## src/rtl/cpu_pkg.sv

```systemverilog
// Shared CPU definitions: opcode constants, instruction field positions and
// the fetch-stage state encoding.
package cpu_pkg;

  localparam logic [3:0] OP_LW    = 4'b0000;
  localparam logic [3:0] OP_SW    = 4'b0001;
  localparam logic [3:0] OP_J     = 4'b0010;
  localparam logic [3:0] OP_BRZ   = 4'b0100;
  localparam logic [3:0] OP_RTYPE = 4'b1000;
  localparam logic [3:0] OP_ADDI  = 4'b1001;

  localparam int unsigned OP_MSB  = 15;
  localparam int unsigned OP_LSB  = 12;
  localparam int unsigned JT_MSB  = 11;
  localparam int unsigned JT_LSB  = 0;
  localparam int unsigned FT_MSB  = 7;
  localparam int unsigned FT_LSB  = 0;
  localparam int unsigned JT_W    = JT_MSB - JT_LSB + 1;
  localparam int unsigned FT_W    = FT_MSB - FT_LSB + 1;

  localparam logic [0:0] S_REQ  = 1'b0;
  localparam logic [0:0] S_EXEC = 1'b1;

endpackage

```

## src/rtl/pc_next_calc.sv

```systemverilog
// Next-PC selection for the fetch stage: absolute jump, relative branch or
// sequential, all modulo 2^PC_W.
module pc_next_calc
  import cpu_pkg::*;
#(
  parameter int unsigned PC_W = 12
) (
  input  logic [PC_W-1:0] pc_i,
  input  logic [JT_W-1:0] ir_lo_i,
  input  logic            seljump_i,
  input  logic            selbr_i,
  output logic [PC_W-1:0] pc_next_o
);

  logic [PC_W-1:0] jump_tgt;
  logic [PC_W-1:0] br_off;
  logic [PC_W-1:0] pc_plus1;

  // Branch offset is the signed low byte; the jump target is zero-extended.
  assign jump_tgt = PC_W'(ir_lo_i);
  assign br_off   = PC_W'(signed'(ir_lo_i[FT_MSB:FT_LSB]));
  assign pc_plus1 = pc_i + PC_W'(1);

  always_comb begin
    pc_next_o = pc_plus1;
    if (seljump_i) begin
      pc_next_o = jump_tgt;
    end else if (selbr_i) begin
      pc_next_o = pc_plus1 + br_off;
    end
  end

endmodule

```

## src/rtl/instr_fetch_unit.sv

```systemverilog
// Multi-cycle fetch stage: requests an instruction, holds it in the IR for one
// EXEC window, then advances the PC from the controller's jump/branch decision.
module instr_fetch_unit
  import cpu_pkg::*;
#(
  parameter int unsigned     PC_W     = 12,
  parameter int unsigned     INSTR_W  = 16,
  parameter logic [PC_W-1:0] RESET_PC = '0,
  parameter int unsigned     CNT_W    = 16
) (
  input  logic               clk,
  input  logic               rst,
  output logic               imem_req,
  output logic [PC_W-1:0]    imem_addr,
  input  logic               imem_ack,
  input  logic [INSTR_W-1:0] imem_rdata,
  input  logic               hold,
  input  logic               seljump,
  input  logic               selbr,
  output logic               instr_valid,
  output logic [3:0]         opcode,
  output logic [FT_W-1:0]    func_type,
  output logic [PC_W-1:0]    pc,
  output logic [CNT_W-1:0]   retired
);

  logic [0:0]         state_q, state_d;
  logic [PC_W-1:0]    pc_q, pc_d;
  logic [INSTR_W-1:0] ir_q, ir_d;
  logic [CNT_W-1:0]   retired_q, retired_d;
  logic [PC_W-1:0]    pc_next;

  pc_next_calc #(
    .PC_W (PC_W)
  ) u_pc_next (
    .pc_i      (pc_q),
    .ir_lo_i   (ir_q[JT_MSB:JT_LSB]),
    .seljump_i (seljump),
    .selbr_i   (selbr),
    .pc_next_o (pc_next)
  );

  always_comb begin
    state_d   = state_q;
    pc_d      = pc_q;
    ir_d      = ir_q;
    retired_d = retired_q;
    case (state_q)
      S_REQ: begin
        if (imem_ack) begin
          ir_d    = imem_rdata;
          state_d = S_EXEC;
        end
      end
      default: begin
        if (!hold) begin
          pc_d      = pc_next;
          retired_d = retired_q + CNT_W'(1);
          state_d   = S_REQ;
        end
      end
    endcase
  end

  always_ff @(posedge clk or posedge rst) begin
    if (rst) begin
      state_q   <= S_REQ;
      pc_q      <= RESET_PC;
      ir_q      <= '0;
      retired_q <= '0;
    end else begin
      state_q   <= state_d;
      pc_q      <= pc_d;
      ir_q      <= ir_d;
      retired_q <= retired_d;
    end
  end

  // Gating with rst drops the request in the same cycle reset is asserted.
  assign imem_req    = (state_q == S_REQ) && !rst;
  assign imem_addr   = pc_q;
  assign instr_valid = (state_q == S_EXEC);
  assign opcode      = ir_q[OP_MSB:OP_LSB];
  assign func_type   = ir_q[FT_MSB:FT_LSB];
  assign pc          = pc_q;
  assign retired     = retired_q;

endmodule

```

## config.mk

```make
export PLATFORM = ihp-sg13g2
export DESIGN_NAME = instr_fetch_unit
export DESIGN_NICKNAME = d
export VERILOG_FILES = /design/src/rtl/cpu_pkg.sv /design/src/rtl/pc_next_calc.sv /design/src/rtl/instr_fetch_unit.sv
export SDC_FILE = /design/constraint.sdc
export NUM_CORES = 1
export LEC_CHECK = 0
export ABC_AREA = 1
export BUFFER_PORTS_ARGS = -buffer_cell sg13g2_buf_2
export CORE_UTILIZATION = 55
export CTS_BUF_LIST = sg13g2_buf_2
export CTS_CLUSTER_DIAMETER = 150
export CTS_CLUSTER_SIZE = 8
export DETAILED_ROUTE_END_ITERATION = 7
export GPL_TIMING_DRIVEN = 1
export MAX_ROUTING_LAYER = Metal4
export PLACE_DENSITY = 0.87
export SLEW_MARGIN = 25
export SYNTH_ARGS = -nofsm -noshare
export SYNTH_HDL_FRONTEND = slang
export SYNTH_SLANG_ARGS = --single-unit
```

## constraint.sdc

```tcl
create_clock -name clk -period 2.3 [get_ports clk]
set_clock_uncertainty 0.15 [all_clocks]
set_input_delay 0.23 -clock clk [delete_from_list [all_inputs] [get_ports clk]]
set_output_delay 0.23 -clock clk [all_outputs]
set_load 0.05 [all_outputs]
```

==> results.cfg <==
[outcome]
status = completed

[setup_path]
cp-end-kind = flop
crit_chain = nand3_1, nor2_2, nand3_1, nor2_2, nand3_1, buf_1, nor2_2, xnor2_1, and2_1, nand3_1, a21oi_2, nand2_1, nand2_1, nand3_1, nand2_1, nand2_1
critPathSlowestCell = dfrbpq_2
rr_worst_depth = 16
critPathLaunchType = flop
worst_r2r_startpoint = imem_addr[0]
crit_path_max_fanout = 6
critPathArrivalTime_ns = 2.20
r2r_slack_ns = 0.10
cpPeakStageDelay_ns = 0.24
critPathKind = flop to flop
cpMostUsedCell = nand3_1
required_ns = 2.30
rr_endpoint = imem_addr[11]

[synthesis]
synth_commonest_cells = nand2_1, inv_1, dfrbpq_1
syn_nets = 364
synth_area_per_cell_um2 = 14.0
yosys-top-cells-area = dfrbpq_1, nand2_1, nor2_1
synthesis.area_mm2 = 0.00478
yosysTopAreaCell = dfrbpq_1
synth_cells = 342
yosysSeqAreaShare = 0.461
yosysWarnings = 1
synth.top_cell.area_share = 0.461
ys_seq_elements = 45
synth_most_common_cell = nand2_1
ys.flop_type = dfrbpq_1
synth_cell_types = 24

[power]
ir_drop_v = 0.00759
p_leak_nw = 200
powerDensity_mw_per_mm2 = 543

[sta]
timing.hold.ws_ns = 0.0590
final-hold-violation-count = 0
fmax_ghz = 0.455
worst_pin_slew_ns = 0.361
slew_viol_final = 0
period_needed_ns = 2.20
fin_crit_sh = 0.955
fin_tns_setup_ns = 0
slew_headroom = 0.856
setup_viol = 0
finalWorstSetupSlack_ns = 0.103
fanout_violations = 0

[global_routing]
overflow = 0
grt_pass1_wl_um = 15600
grt_max_degree = 9
first_global_vias = 2499
antenna_found_initial = 0
track_usage = 0.118

[floorplanning]
core_area_mm2 = 0.00840
taps = 0
start_util = 0.569
die_area_mm2 = 0.0164
dieHeight_um = 128
die_w_um = 128
io_pins = 76
num_rows = 24

[route]
ant_nets = 0
firstDrtPassIters = 4
wl_per_cell_um = 23.8
routed-via-count = 2626
initialDrtViolationCount = 243
viasPerCell = 5.91
drc = 0
wirelength_um = 10600

[clock_tree]
clk_latency_ns = 0.27
cts.sinks = 45
htree_levels = 3
cts_root_buf = buf_2
clkTransAtPathRegs_ns = 0.07
clk_path_buf_depth = 2
cts_tree = done
cts_buffers = 9

[final_layout]
finish.utilization = 0.694
area_delta_synth_final_pct = 22.0
fin_nets = 465
diodes = 0
drive_gt1_frac = 0.214

[placement]
place_hpwl_um = 7710
post-place-ws_ns = 0.181
place.gp.congestion = 0.677
port_buffers = 75

[flow_run]
maxCapViolCount = 0

[min_path]
min_path_type = primary input to async pin
## registers in the layout, indices dropped and copies added, names as in the netlist
signal	cells
imem_addr	12
retired	16
instr_valid	1
ir_q	16
## layout by cell type (no fill, tap or decap)
master / count
nand3b_1: 2
and2_1: 6
nand3_1: 16
and3_1: 1
nor2b_1: 7
a21oi_2: 2
nor3_1: 2
nor2_2: 3
a22oi_1: 8
o21ai_1: 12
nand2b_1: 1
inv_1: 51
a21oi_1: 24
dfrbpq_2: 3
a221oi_1: 5
mux2_1: 9
dfrbpq_1: 42
xor2_1: 5
buf_2: 85
buf_1: 26
nand2b_2: 1
xnor2_1: 16
nor2_1: 42
dlygate4sd3_1: 18
nand4_1: 2
nand2_2: 1
nand2_1: 54
## power by group
group	total [W]	internal [W]	switching, W
logic	0.00147	0.000466	0.00101
clock network	0.000253	0.0000814	0.000172
registers	0.00144	0.00131	0.000125
## critical path, delay by kind of cell, from the launching register on
kind	cells	cell delay, ns
buffers and inverters	1	0.11
flip-flops	1	0.24
XOR/XNOR	1	0.13
AND/OR/NAND/NOR	13	1.38
AO/OA/AOI/OAI	1	0.09
## repair_timing
action | CTS | global route
endpoints found under the hold margin | 10 | 8
resized for setup | 0 | 6
hold buffers | 10 | 8
setup buffers | 0 | 12
endpoints found under the setup margin | 0 | 2
## stage by stage
step | total power, W | area, um^2 | std cells
global placement | 0.00280 | 5330 | 402
CTS | 0.00309 | 5590 | 424
global route | 0.00334 | 5830 | 444
finish | 0.00317 | 5830 | 444
detailed placement | 0.00284 | 5330 | 402
floorplan | 0.00250 | 4780 | 342
## cells by family after synthesis
kind of cell | count (synthesis) | share of synthesized area
flip-flops | 45 | 0.461
AND/OR/NAND/NOR | 138 | 0.229
AO/OA/AOI/OAI | 51 | 0.107
XOR/XNOR | 21 | 0.0638
buffers and inverters | 78 | 0.105
multiplexers | 9 | 0.0342
## layout make-up
cell class,count,area [um^2]
clock inverter,3,16.3
fill,399,2570
clock buffer,9,81.6
timing repair buffer,120,1170
multi-input combinational,219,2090
inverter,48,261
sequential,45,2210
## per-layer routing
layer   routed length [um]  up-vias  global-route usage
Metal1                   -     1308                   -
Metal4                 812        0             0.00117
Metal2                5590     1186               0.224
Metal5                   0        -                   -
Metal3                4170      132               0.127
## worst max path at each step
stage,to,startpoint,slack (ns)
2_1_floorplan,imem_addr[11],imem_addr[0],0.23
3_3_place_gp,imem_addr[11],imem_addr[0],0.29
3_5_place_dp,imem_addr[11],imem_addr[0],0.18
4_1_cts,imem_addr[11],imem_addr[0],0.14
5_1_grt,imem_addr[11],imem_addr[1],-0.09
6_report,imem_addr[11],imem_addr[0],0.10
Note: power is estimated with default switching activity, not from simulation.
